## src/rtl/hex_tx_formatter.sv

```systemverilog
// hex_tx_formatter
//   Feeds the UART transmit pipe with ASCII hex text. Each input word is
//   accepted on a valid/ready handshake and emitted one byte at a time as
//   "0x<digits>[\n]" through the pipe's push_back/data_out byte interface.
//   The formatter stalls whenever the pipe reports full, so the pipe FIFO is
//   never pushed while full. There is no internal FIFO; upstream is held off
//   through ready.
//
// Parameters
//   DATA_WIDTH     width of the input word, multiple of 4 (4..64)
//   PREFIX         1: emit "0x" before the digits, 0: no prefix
//   NEWLINE        1: emit 0x0A after the last digit, 0: no terminator
//   SUPPRESS_ZEROS 1: skip leading '0' digits (at least one digit is printed)
//
// Ports
//   clk        in   clock
//   rst        in   synchronous reset, active-high
//   valid      in   word available on data
//   data       in   word to print, sampled when valid && ready
//   ready      out  formatter idle, can accept a word
//   busy       out  word in progress (inverse of ready)
//   full       in   tx pipe FIFO full
//   push_back  out  one-cycle byte write strobe, registered
//   data_out   out  ASCII byte, registered, valid while push_back is high
//
// State table
//   S_IDLE  | waiting for a word, ready=1
//   S_PFX0  | next byte is '0' of the prefix
//   S_PFX1  | next byte is 'x' of the prefix
//   S_DIGIT | next byte is the hex digit at the top of the shift register
//   S_NL    | next byte is the newline terminator

module hex_tx_formatter #(
  parameter int DATA_WIDTH     = 64,
  parameter int PREFIX         = 1,
  parameter int NEWLINE        = 1,
  parameter int SUPPRESS_ZEROS = 0
) (
  input  logic                  clk,
  input  logic                  rst,
  input  logic                  valid,
  input  logic [DATA_WIDTH-1:0] data,
  output logic                  ready,
  output logic                  busy,
  input  logic                  full,
  output logic                  push_back,
  output logic [7:0]            data_out
);

  localparam int N  = DATA_WIDTH / 4;
  localparam int IW = (N > 1) ? $clog2(N) : 1;
  localparam logic [IW-1:0] LAST_IDX = IW'(N - 1);

  typedef enum logic [2:0] {
    S_IDLE,
    S_PFX0,
    S_PFX1,
    S_DIGIT,
    S_NL
  } state_t;

  state_t                r_state;
  state_t                w_state_nxt;
  logic [DATA_WIDTH-1:0] r_shift;
  logic [IW-1:0]         r_idx;
  logic                  r_push;
  logic [7:0]            r_byte;

  logic                  w_accept;
  logic                  w_issue;
  logic                  w_can_issue;
  logic [7:0]            w_byte;
  logic [IW-1:0]         w_lead_zeros;
  logic [DATA_WIDTH-1:0] w_load_shift;
  logic [IW-1:0]         w_load_idx;

  // Number of leading zero nibbles, capped at N-1 so the least significant
  // digit is always printed (a zero word prints a single '0').
  function automatic logic [IW-1:0] f_lead_zeros(input logic [DATA_WIDTH-1:0] d);
    logic [IW-1:0] cnt;
    logic          stop;
    cnt  = '0;
    stop = 1'b0;
    for (int i = N - 1; i > 0; i--) begin
      if (!stop && (d[4*i +: 4] == 4'h0)) begin
        cnt = cnt + IW'(1);
      end else begin
        stop = 1'b1;
      end
    end
    return cnt;
  endfunction

  function automatic logic [7:0] f_hex_ascii(input logic [3:0] n);
    logic [7:0] r;
    if (n < 4'd10) begin
      r = 8'h30 + {4'h0, n};
    end else begin
      r = 8'h37 + {4'h0, n};
    end
    return r;
  endfunction

  // Leading-zero suppression is folded into the load: the word is pre-shifted
  // so the first printed digit sits at the top, and the digit index starts
  // lower. Entering S_DIGIT therefore costs no extra cycles.
  assign w_lead_zeros = (SUPPRESS_ZEROS != 0) ? f_lead_zeros(data) : '0;
  assign w_load_shift = data << {w_lead_zeros, 2'b00};
  assign w_load_idx   = LAST_IDX - w_lead_zeros;

  // A byte may only be issued when the pipe has room and no push went out in
  // this cycle; the latter forces full to be re-sampled after every push.
  assign w_can_issue = !full && !r_push;

  always_comb begin
    w_state_nxt = r_state;
    w_accept    = 1'b0;
    w_issue     = 1'b0;
    w_byte      = 8'h00;
    case (r_state)
      S_IDLE: begin
        if (valid) begin
          w_accept    = 1'b1;
          w_state_nxt = (PREFIX != 0) ? S_PFX0 : S_DIGIT;
        end
      end
      S_PFX0: begin
        w_byte = 8'h30;
        if (w_can_issue) begin
          w_issue     = 1'b1;
          w_state_nxt = S_PFX1;
        end
      end
      S_PFX1: begin
        w_byte = 8'h78;
        if (w_can_issue) begin
          w_issue     = 1'b1;
          w_state_nxt = S_DIGIT;
        end
      end
      S_DIGIT: begin
        w_byte = f_hex_ascii(r_shift[DATA_WIDTH-1 -: 4]);
        if (w_can_issue) begin
          w_issue = 1'b1;
          if (r_idx == '0) begin
            w_state_nxt = (NEWLINE != 0) ? S_NL : S_IDLE;
          end
        end
      end
      S_NL: begin
        w_byte = 8'h0A;
        if (w_can_issue) begin
          w_issue     = 1'b1;
          w_state_nxt = S_IDLE;
        end
      end
      default: begin
        w_state_nxt = S_IDLE;
      end
    endcase
  end

  always_ff @(posedge clk) begin
    if (rst) begin
      r_state <= S_IDLE;
      r_shift <= '0;
      r_idx   <= '0;
      r_push  <= 1'b0;
      r_byte  <= 8'h00;
    end else begin
      r_state <= w_state_nxt;
      r_push  <= w_issue;
      if (w_issue) begin
        r_byte <= w_byte;
      end
      if (w_accept) begin
        r_shift <= w_load_shift;
        r_idx   <= w_load_idx;
      end else if (w_issue && (r_state == S_DIGIT)) begin
        r_shift <= r_shift << 4;
        if (r_idx != '0) begin
          r_idx <= r_idx - IW'(1);
        end
      end
    end
  end

  assign ready     = (r_state == S_IDLE);
  assign busy      = !ready;
  assign push_back = r_push;
  assign data_out  = r_byte;

endmodule
```

## config.mk

```make
export PLATFORM = asap7
export DESIGN_NAME = hex_tx_formatter
export DESIGN_NICKNAME = d
export VERILOG_FILES = /design/src/rtl/hex_tx_formatter.sv
export SDC_FILE = /design/constraint.sdc
export NUM_CORES = 1
export LEC_CHECK = 0
export ABC_AREA = 1
export BUFFER_PORTS_ARGS = -buffer_cell BUFx3_ASAP7_75t_R
export CAP_MARGIN = 20
export CORE_MARGIN = 2
export CORE_UTILIZATION = 30
export CORNER = WC
export CTS_CLUSTER_DIAMETER = 10
export DETAILED_ROUTE_END_ITERATION = 8
export MAX_ROUTING_LAYER = M5
export SKIP_CTS_REPAIR_TIMING = 1
export SLEW_MARGIN = 20
export SYNTH_ARGS = -nofsm -noshare
export SYNTH_HDL_FRONTEND = slang
export SYNTH_SLANG_ARGS = --single-unit
```

## constraint.sdc

```tcl
# times in ps, capacitances in fF
create_clock -name clk -period 420 [get_ports clk]
set_clock_uncertainty 15 [all_clocks]
set_input_delay 21 -clock clk [delete_from_list [all_inputs] [get_ports clk]]
set_output_delay 21 -clock clk [all_outputs]
set_load 0.5 [all_outputs]
```

# After elaboration in Yosys (flattened, before gate mapping)
# Cells that the tools add are included.
# W data, S select, Z words.
# word_totals
regBits	80
latch_bits	0
ramBits	0
rom_bits	0
in_bits	68
output_inout_bits	11
word_cells	50
memories	0
# op_classes
add_sub_neg	3
n_mul	0
div_mod_pow	0
order_cmp	1
n_eq_ne	10
shifts	0
n_mux	18
bitwise	0
reduce_logical	13
# ops
cell	count
$mux W64	2
$pmux W7 S4	1
$mux W3	6
$pmux W3 S5	1
$add A6 B4 Y7 const A	2
$mux W4	3
$ne A2 B2 Y1 const B	6
$mux W7	1
$eq A3 B2 Y1 const B	2
$reduce_and A6 Y1	1
$logic_not A4 Y1	1
$lt A4 B4 Y1 const B	1
$mux W1	4
$reduce_bool A2 Y1	2
$reduce_bool A4 Y1	1
$reduce_or A4 Y1	1
$sub A4 B1 Y4 const B	1
$eq A3 B1 Y1 const B	1
$eq A3 B3 Y1 const B	1
$logic_not A1 Y1	3
$logic_not A3 Y1	1
$logic_and A1 B1 Y1	2
$reduce_and A2 Y1	1

# Logic depth before layout (Yosys ltp)
# Gate-level depths: netlist of the first run.
# depth
depth_word	7
depth_mapped	9
mapped_depth_nobuf	7

# Worst setup path after synthesis of the first run
# No wires, ideal clock.
# synth_timing
path_type	flip-flop to flip-flop
from	register r_state[1]
to	register r_shift[10]
setup_time_ps	29.9
arrival_ps	352.5
required_ps	375.1
path_slack_ps	22.6
stages_incl_launch_ff	8
path_buffers	2
period_less_slack_ps	397.4
path_cell_list	DFFHQNx1 BUFx4f INVx2 NAND3x1 NOR2x1 BUFx2 OR3x1 AOI21x1
# synth_via
elab_chain_len	5
elab_cells_between_ends	11
classes_between	4 x eq/ne; 3 x mux; 4 x reduce/logical
# synth_rtl
item	line_no	rtl
start, declared	62	state_t r_state;
start signal, assigned	171	r_state <= w_state_nxt;
$eq A3 B2 Y1, or another cell as far along	120, 179	
$reduce_or A4 Y1 (no line)	--	
$mux W1	--	
$logic_and A1 B1 Y1	179	end else if (w_issue && (r_state == S_DIGIT)) begin
$reduce_bool A2 Y1 (no line)	--	
end signal, assigned	177	r_shift <= w_load_shift;
end signal, assigned	180	r_shift <= r_shift << 4;
end, declared	64	logic [DATA_WIDTH-1:0] r_shift;
# Parallel ways exist; a longest one is shown, timed or not.
# A chain may end at the register's enable or synchronous reset.

# Worst setup path in the final report of the first run
# layout_timing
from	register r_state[1]
to	register r_shift[32]
# The elaborated chain is that of the path after synthesis.

==> results of run 1 <==
## flip-flops by register name, summed over array words and instances, names as in the netlist
signal and count:
r_shift 64, r_idx 4, data_out 6, r_state 3
push_back 1
## routing by layer
layer	global-route usage (%)	vias up	part of all wire [%]	wire length (um)
M5	2.41	0	5.4	77
M7	-	-	0	0
M4	2.33	54	5.4	76
M3	8.95	169	48	682
M1	-	2067	-	-
M6	-	0	0	0
M2	10.9	2648	41	584
## critical path, stage by stage (launching register included)
cell	delay, ps
DFFHQNx1_ASAP7_75t_R	86
BUFx3_ASAP7_75t_R	44
INVx2_ASAP7_75t_R	30
NAND3x1_ASAP7_75t_R	35
NOR2x1_ASAP7_75t_R	33
BUFx6f_ASAP7_75t_R	49
OR3x1_ASAP7_75t_R	56
AOI21x1_ASAP7_75t_R	20
## layout make-up
class	count	area, sq um	share of cell area [%]
clock buffers	15	1.79	2.15
clock inverters	1	0.0729	0.0872
inverters	23	1.11	1.33
multi-input cells	335	36.0	43.0
flip-flops and latches	78	22.7	27.2
well taps	106	3.09	3.70
tie cells	1	0.0437	0.0523
repair buffers	231	18.7	22.4
## power by group
part / leakage, nW / total [W] / switching, W / internal, W
combinational: 717 / 0.000422 / 0.000239 / 0.000183
clock: 31.9 / 0.000119 / 0.0000588 / 0.0000599
sequential: 216 / 0.000319 / 0.0000414 / 0.000278
## worst min path at each step
stage / from / cells after the start / to / slack [ps]
floorplan: data[60] / 2 / r_shift[60] / 18
global placement: data[19] / 3 / r_shift[19] / 44
detailed placement: data[29] / 3 / r_shift[29] / 45
CTS: data[15] / 3 / r_shift[15] / -63
global route: data[3] / 3 / r_shift[3] / -41
finish: data[3] / 3 / r_shift[3] / -35
## placed cells by master (no fill, tap or decap), drive strengths merged
master	count
BUF	246
OAI21	124
DFFHQN	78
AOI21	75
OR3	59
INV	24
NOR2	22
NAND2	17
AND3	10
OA21	8
AO21	8
AND2	5
AOI211	3
NAND3	2
NOR3	1
OA211	1
TIELO	1
## logic make-up (layout without fill, tap and decap cells)
group           after synthesis  after routing  synth area share, %
simple gates                116            116                 16.7
buf+inv                      68            270                 7.67
compound gates              219            219                 39.9
flops                        78             78                 35.7
other cells                   1              1               0.0687
## per-stage QoR
step | power, W | util, %
finish | 0.000861 | 40.4
global route | 0.000900 | 40.4
CTS | 0.000847 | 35.6
detailed placement | 0.000732 | 34.7
global placement | 0.000728 | 34.7
floorplan | 0.000676 | -
==> impl_metrics.prom, run 1 <==
# TYPE chip_impl_metric gauge
chip_impl_info{name="run_status",value="finished with violations"} 1
chip_impl_info{name="violations",value="hold timing"} 1
chip_impl_metric{name="cap_viol_max_count",unit=""} 0
chip_impl_info{name="synth_top_flop_cell",value="DFFHQNx1_ASAP7_75t_R"} 1
chip_impl_metric{name="reg2regPathDepth",unit=""} 7
chip_impl_metric{name="drt-pass1-iter-count",unit=""} 2
chip_impl_metric{name="setup_slack",unit="ps"} 18.2
chip_impl_metric{name="final_min_period_over_clock_period",unit="%"} 95.7
chip_impl_metric{name="postSynthNetCount",unit=""} 550
chip_impl_metric{name="chipHeight",unit="um"} 18.6
chip_impl_metric{name="total_negative_setup_slacks",unit="ps"} 0
chip_impl_metric{name="floorplan.initialDensity",unit="%"} 30.7
chip_impl_metric{name="dr_total_vias",unit=""} 4938
chip_impl_metric{name="chipWidth",unit="um"} 18.6
chip_impl_metric{name="placement_rows",unit=""} 53
chip_impl_metric{name="synth.cell_area",unit="sq um"} 63.7
chip_impl_metric{name="grt_first_pass_wirelength",unit="mm"} 2.22
chip_impl_metric{name="cts_sinks",unit=""} 78
chip_impl_metric{name="h_tree_levels",unit=""} 3
chip_impl_metric{name="place_hpwl",unit="mm"} 1.02
chip_impl_metric{name="final_antenna_net_count",unit=""} 0
chip_impl_metric{name="ys_seq_area_share",unit="%"} 35.7
chip_impl_metric{name="grt_pass1_vias",unit=""} 4352
chip_impl_metric{name="max_clock_freq",unit="GHz"} 2.49
chip_impl_metric{name="placed_cells",unit=""} 641
chip_impl_info{name="yosys.cell_count.top_type",value="OAI21x1_ASAP7_75t_R"} 1
chip_impl_metric{name="yosys.area.top_type_share",unit="%"} 35.7
chip_impl_info{name="rr_endpoint",value="r_shift[32]"} 1
chip_impl_metric{name="insertedDiodeCount",unit=""} 0
chip_impl_metric{name="drt_drc_violations_left",unit=""} 0
chip_impl_metric{name="final_period_minus_worst_setup_slack",unit="ps"} 402
chip_impl_info{name="setup.worst_path.class",value="flip-flop to flip-flop"} 1
chip_impl_metric{name="max_slew.worst_pin.slew",unit="ps"} 218
chip_impl_metric{name="inserted_clock_buffers",unit=""} 9
chip_impl_metric{name="clock_pin_slew_on_the_worst_setup_and_hold_paths",unit="ps"} 36
chip_impl_metric{name="avgViaCountPerCell",unit=""} 6.25
chip_impl_metric{name="synth_cells",unit=""} 482
chip_impl_info{name="timing.hold.worst.class",value="input port to flip-flop"} 1
chip_impl_metric{name="area_growth_syn_to_layout",unit="%"} 31.3
chip_impl_metric{name="synth-warning-count",unit=""} 1
chip_impl_info{name="critPathLaunchType",value="flip-flop"} 1
chip_impl_metric{name="finalWirelength",unit="mm"} 1.42
chip_impl_metric{name="worst_skew_pair.late_latency",unit="ps"} 93
chip_impl_info{name="synth_commonest_cells",value="OAI21x1_ASAP7_75t_R (124), DFFHQNx1_ASAP7_75t_R (78), AOI21x1_ASAP7_75t_R (75), OR3x1_ASAP7_75t_R (59), BUFx2_ASAP7_75t_R (34)"} 1
chip_impl_metric{name="postLayoutCellArea",unit="sq um"} 83.6
chip_impl_metric{name="overflow",unit=""} 0
chip_impl_metric{name="timing.final.setup_violations",unit=""} 0
chip_impl_info{name="post_synth_main_area_contributors",value="DFFHQNx1_ASAP7_75t_R (36%), OAI21x1_ASAP7_75t_R (23%), AOI21x1_ASAP7_75t_R (14%)"} 1
chip_impl_metric{name="drv_slew",unit=""} 0
chip_impl_metric{name="floorplan.io_pins",unit=""} 79
chip_impl_metric{name="dieArea",unit="sq um"} 345
chip_impl_metric{name="regToRegSetupSlack",unit="ps"} 18
chip_impl_metric{name="cp_max_fo",unit=""} 31
chip_impl_metric{name="instances_no_fill",unit=""} 790
chip_impl_metric{name="floorplan.core_area",unit="sq um"} 207
chip_impl_metric{name="dpl_cell_area",unit="sq um"} 71.9
chip_impl_metric{name="portBuffers",unit=""} 77
chip_impl_info{name="first_element_of_the_critical_path",value="r_state[1]"} 1
chip_impl_metric{name="ys_seq_elements",unit=""} 78
chip_impl_metric{name="leakagePower",unit="nW"} 965
chip_impl_info{name="grt_setup_unrepaired",value="no"} 1
chip_impl_info{name="crit-reg2reg-launch",value="r_state[1]"} 1
chip_impl_metric{name="hold_viol_final",unit=""} 57
chip_impl_info{name="setup.worst_path.end",value="r_shift[32]"} 1
chip_impl_metric{name="yosysUniqueCellTypes",unit=""} 23
chip_impl_metric{name="filler_cell_count",unit=""} 1012
chip_impl_metric{name="detailedRoute.firstIterationViolations",unit=""} 120
chip_impl_metric{name="hold_slack",unit="ps"} -34.7
chip_impl_metric{name="power_density",unit="nW/um^2"} 10300
chip_impl_metric{name="worst-endpoint-arrival",unit="ps"} 454
chip_impl_metric{name="ctsLongestPathBuffers",unit=""} 2
chip_impl_metric{name="grt_max_degree",unit=""} 41
chip_impl_metric{name="synth_async_sr_flop_share",unit="%"} 0
chip_impl_metric{name="grt_usage",unit="%"} 6.48
chip_impl_metric{name="syn-mean-instance-area",unit="sq um"} 0.132
chip_impl_info{name="clock_tree_from_tritoncts",value="done"} 1
chip_impl_metric{name="ir_worst_vdd",unit="mV"} 3.04
chip_impl_metric{name="routed_wire_length_per_instance",unit="um"} 1.80
chip_impl_info{name="synth_largest_area_cell",value="DFFHQNx1_ASAP7_75t_R"} 1
chip_impl_metric{name="final_layout_size_suffix_gt1_share",unit="%"} 39.5
chip_impl_metric{name="design.final.nets",unit=""} 747
chip_impl_metric{name="gp_routability_congestion",unit=""} 0.633
chip_impl_metric{name="place_ws",unit="ps"} 15.9
chip_impl_metric{name="timing.max_slew.rel_slack",unit="%"} 32.0
chip_impl_info{name="cts_root_buf",value="BUFx4_ASAP7_75t_R"} 1
chip_impl_metric{name="crit_required",unit="ps"} 473
chip_impl_info{name="end_kind",value="flip-flop"} 1
Note: power is estimated with default switching activity, not from simulation.
==> run 2: changes to the inputs <==
Settings changed: ABC_AREA 1 to default.
==> run 2 against run 1 <==
  * The run still ends with hold timing unresolved
  * Worst hold slack got worse by 19 ps
  * Combinational power decreased by 73%
  * Fmax is 0.68% higher
  * Flip-flop and latch count stayed put
  * Cell area down 1.3%
  * Power fell by 49%
  * First-iteration DRC count rose by 28%
  * Wire length increased by 5.7%
  * Sequential power fell by 38%
  * Sequential share of layout area up 0.39 points
  * Clock-buffer cell count stayed put
  * Synthesized cell count fell by 2.1%
  * Critical endpoint is now r_shift[6]
  * Largest cell class unchanged
==> impl_metrics.prom, run 2 <==
# TYPE chip_impl_metric gauge
chip_impl_info{name="run_status",value="finished with violations"} 1
chip_impl_info{name="violations",value="hold timing"} 1
chip_impl_metric{name="setup_slack",unit="ps"} 20.9
chip_impl_metric{name="syn-mean-instance-area",unit="sq um"} 0.134
chip_impl_metric{name="clock_pin_slew_on_the_worst_setup_and_hold_paths",unit="ps"} 34
chip_impl_metric{name="synth.cell_area",unit="sq um"} 63.2
chip_impl_info{name="critPathLaunchType",value="flip-flop"} 1
chip_impl_metric{name="yosysUniqueCellTypes",unit=""} 31
chip_impl_metric{name="cp_max_fo",unit=""} 19
chip_impl_metric{name="drt_drc_violations_left",unit=""} 0
chip_impl_metric{name="max_clock_freq",unit="GHz"} 2.51
chip_impl_metric{name="synth_async_sr_flop_share",unit="%"} 0
chip_impl_metric{name="dieArea",unit="sq um"} 343
chip_impl_metric{name="dr_total_vias",unit=""} 5242
chip_impl_metric{name="grt_first_pass_wirelength",unit="mm"} 2.23
chip_impl_info{name="clock_tree_from_tritoncts",value="done"} 1
chip_impl_info{name="end_kind",value="flip-flop"} 1
chip_impl_metric{name="ctsLongestPathBuffers",unit=""} 2
chip_impl_metric{name="floorplan.core_area",unit="sq um"} 206
chip_impl_metric{name="largest_register_ff_count",unit=""} 64
chip_impl_metric{name="total_negative_setup_slacks",unit="ps"} 0
chip_impl_metric{name="h_tree_levels",unit=""} 3
chip_impl_metric{name="multi_input_comb_area",unit="sq um"} 34.9
chip_impl_metric{name="chipHeight",unit="um"} 18.5
chip_impl_metric{name="insertedDiodeCount",unit=""} 0
chip_impl_metric{name="power_density",unit="nW/um^2"} 5350
chip_impl_info{name="grt_setup_unrepaired",value="no"} 1
chip_impl_info{name="crit-reg2reg-launch",value="r_state[0]"} 1
chip_impl_metric{name="final_period_minus_worst_setup_slack",unit="ps"} 399
chip_impl_metric{name="seq_cell_area",unit="sq um"} 22.8
chip_impl_metric{name="timing.final.setup_violations",unit=""} 0
chip_impl_metric{name="placement_rows",unit=""} 53
chip_impl_metric{name="finalWirelength",unit="mm"} 1.50
chip_impl_metric{name="floorplan.initialDensity",unit="%"} 30.6
chip_impl_info{name="synth_largest_area_cell",value="DFFHQNx1_ASAP7_75t_R"} 1
chip_impl_info{name="cts_root_buf",value="BUFx4_ASAP7_75t_R"} 1
chip_impl_metric{name="floorplan.io_pins",unit=""} 79
chip_impl_metric{name="place_hpwl",unit="mm"} 1.02
chip_impl_metric{name="ys_seq_elements",unit=""} 78
chip_impl_metric{name="synth_cells",unit=""} 472
chip_impl_metric{name="drt-pass1-iter-count",unit=""} 5
chip_impl_metric{name="area_growth_syn_to_layout",unit="%"} 30.5
chip_impl_metric{name="worst-endpoint-arrival",unit="ps"} 456
chip_impl_metric{name="grt_pass1_vias",unit=""} 4536
chip_impl_metric{name="yosys.area.top_type_share",unit="%"} 36.0
chip_impl_info{name="layout_common_cells",value="BUFx2_ASAP7_75t_R (145), BUFx3_ASAP7_75t_R (82), DFFHQNx1_ASAP7_75t_R (77), AOI21x1_ASAP7_75t_R (70), NAND2x1_ASAP7_75t_R (69)"} 1
chip_impl_metric{name="cts_sinks",unit=""} 78
chip_impl_metric{name="hold_viol_final",unit=""} 59
chip_impl_metric{name="leakagePower",unit="nW"} 959
chip_impl_metric{name="report.power.total",unit="W"} 0.000442
chip_impl_metric{name="filler_cell_count",unit=""} 987
chip_impl_info{name="synth_commonest_cells",value="DFFHQNx1_ASAP7_75t_R (78), AOI21x1_ASAP7_75t_R (70), NAND2x1_ASAP7_75t_R (69), AND3x1_ASAP7_75t_R (67), AO221x1_ASAP7_75t_R (60)"} 1
chip_impl_metric{name="final_antenna_net_count",unit=""} 0
chip_impl_info{name="synth_top_flop_cell",value="DFFHQNx1_ASAP7_75t_R"} 1
chip_impl_metric{name="worst_skew_pair.late_latency",unit="ps"} 93
chip_impl_metric{name="detailedRoute.firstIterationViolations",unit=""} 154
chip_impl_info{name="largest_register",value="r_shift"} 1
chip_impl_metric{name="inserted_clock_buffers",unit=""} 9
chip_impl_info{name="layout_commonest_cell",value="BUFx2_ASAP7_75t_R"} 1
chip_impl_metric{name="hold_slack",unit="ps"} -53.2
chip_impl_metric{name="gp_routability_congestion",unit=""} 0.566
chip_impl_metric{name="avgViaCountPerCell",unit=""} 6.80
chip_impl_metric{name="portBuffers",unit=""} 77
chip_impl_metric{name="cap_viol_max_count",unit=""} 0
chip_impl_metric{name="final_layout_size_suffix_gt1_share",unit="%"} 41.2
chip_impl_metric{name="routed_wire_length_per_instance",unit="um"} 1.95
chip_impl_info{name="setup.worst_path.class",value="flip-flop to flip-flop"} 1
chip_impl_metric{name="chipWidth",unit="um"} 18.5
chip_impl_metric{name="place_ws",unit="ps"} 36.0
chip_impl_metric{name="ir_worst_vdd",unit="mV"} 1.61
chip_impl_metric{name="grt_usage",unit="%"} 6.52
chip_impl_metric{name="postSynthNetCount",unit=""} 540
chip_impl_metric{name="design.final.nets",unit=""} 728
chip_impl_info{name="post_synth_main_area_contributors",value="DFFHQNx1_ASAP7_75t_R (36%), AO221x1_ASAP7_75t_R (14%), AOI21x1_ASAP7_75t_R (13%)"} 1
chip_impl_metric{name="drv_slew",unit=""} 0
chip_impl_metric{name="max_slew.worst_pin.slew",unit="ps"} 193
chip_impl_metric{name="crit_required",unit="ps"} 476
chip_impl_info{name="first_element_of_the_critical_path",value="r_state[0]"} 1
chip_impl_metric{name="final_min_period_over_clock_period",unit="%"} 95.0
chip_impl_metric{name="ys_seq_area_share",unit="%"} 36.0
chip_impl_info{name="yosys.cell_count.top_type",value="DFFHQNx1_ASAP7_75t_R"} 1
chip_impl_metric{name="timing.max_slew.rel_slack",unit="%"} 39.6
chip_impl_metric{name="synth-warning-count",unit=""} 1
chip_impl_metric{name="overflow",unit=""} 0
chip_impl_metric{name="grt_max_degree",unit=""} 37
chip_impl_info{name="holdCritStartpoint",value="data[33]"} 1
chip_impl_info{name="timing.hold.worst.class",value="input port to flip-flop"} 1
## run 2: path summary, 6_finish.rpt
check,depth (start not counted),to,slack (ps)
max,6,r_shift[6],21
min,3,r_shift[33],-53
max reg2reg,6,r_shift[6],21
min reg2reg,1,data_out[1],79
## run 2: logic make-up (layout without fill, tap and decap cells)
kind of cell | count (synthesis) | in the layout | synth area share, %
DFF | 78 | 78 | 36.0
buffers and inverters | 75 | 268 | 8.69
and+or+nand+nor | 165 | 165 | 23.4
other | 1 | 1 | 0.0692
xor gates and xnor gates | 2 | 2 | 0.507
AOI/OAI and AO/OA | 151 | 151 | 31.4
## run 2: metal layers
metal	global-route usage, %	routed length [um]	up-vias
M1	-	-	2102
M2	10.8	573	2768
M3	9.36	694	308
M4	2.19	143	64
M5	2.25	91	0
M6	-	0	0
M7	-	0	-
## run 2: final cells by class
| type | instances | share of cell area, % |
|---|---|---|
| clock buffers | 15 | 2.35 |
| clock inverters | 1 | 0.0883 |
| well taps | 106 | 3.75 |
| multi-input cells | 318 | 42.3 |
| repair buffers | 234 | 22.8 |
| tie cells | 1 | 0.0530 |
| inverters | 18 | 1.02 |
| flip-flops and latches | 78 | 27.6 |
## run 2: power breakdown
part	leakage, nW	internal (W)	switching (W)
Clock	35.7	0.0000677	0.0000597
Sequential	212	0.000191	0.00000836
Combinational	712	0.0000605	0.0000536
## run 2: critical path, cell delays in order, from the launching register on
cell and delay [ps]:
DFFHQNx1_ASAP7_75t_R 120, AND3x1_ASAP7_75t_R 60, AND2x4_ASAP7_75t_R 61, BUFx6f_ASAP7_75t_R 52
NAND2x1_ASAP7_75t_R 18, BUFx2_ASAP7_75t_R 31, AOI21x1_ASAP7_75t_R 16
## run 2: stage by stage
step / instances / utilization (%) / instance area, sq um
floorplan: 472 / - / 63.2
global placement: 625 / 34.4 / 71.0
detailed placement: 625 / 34.4 / 71.0
CTS: 641 / 35.4 / 73.0
global route: 771 / 40.0 / 82.5
finish: 771 / 40.0 / 82.5
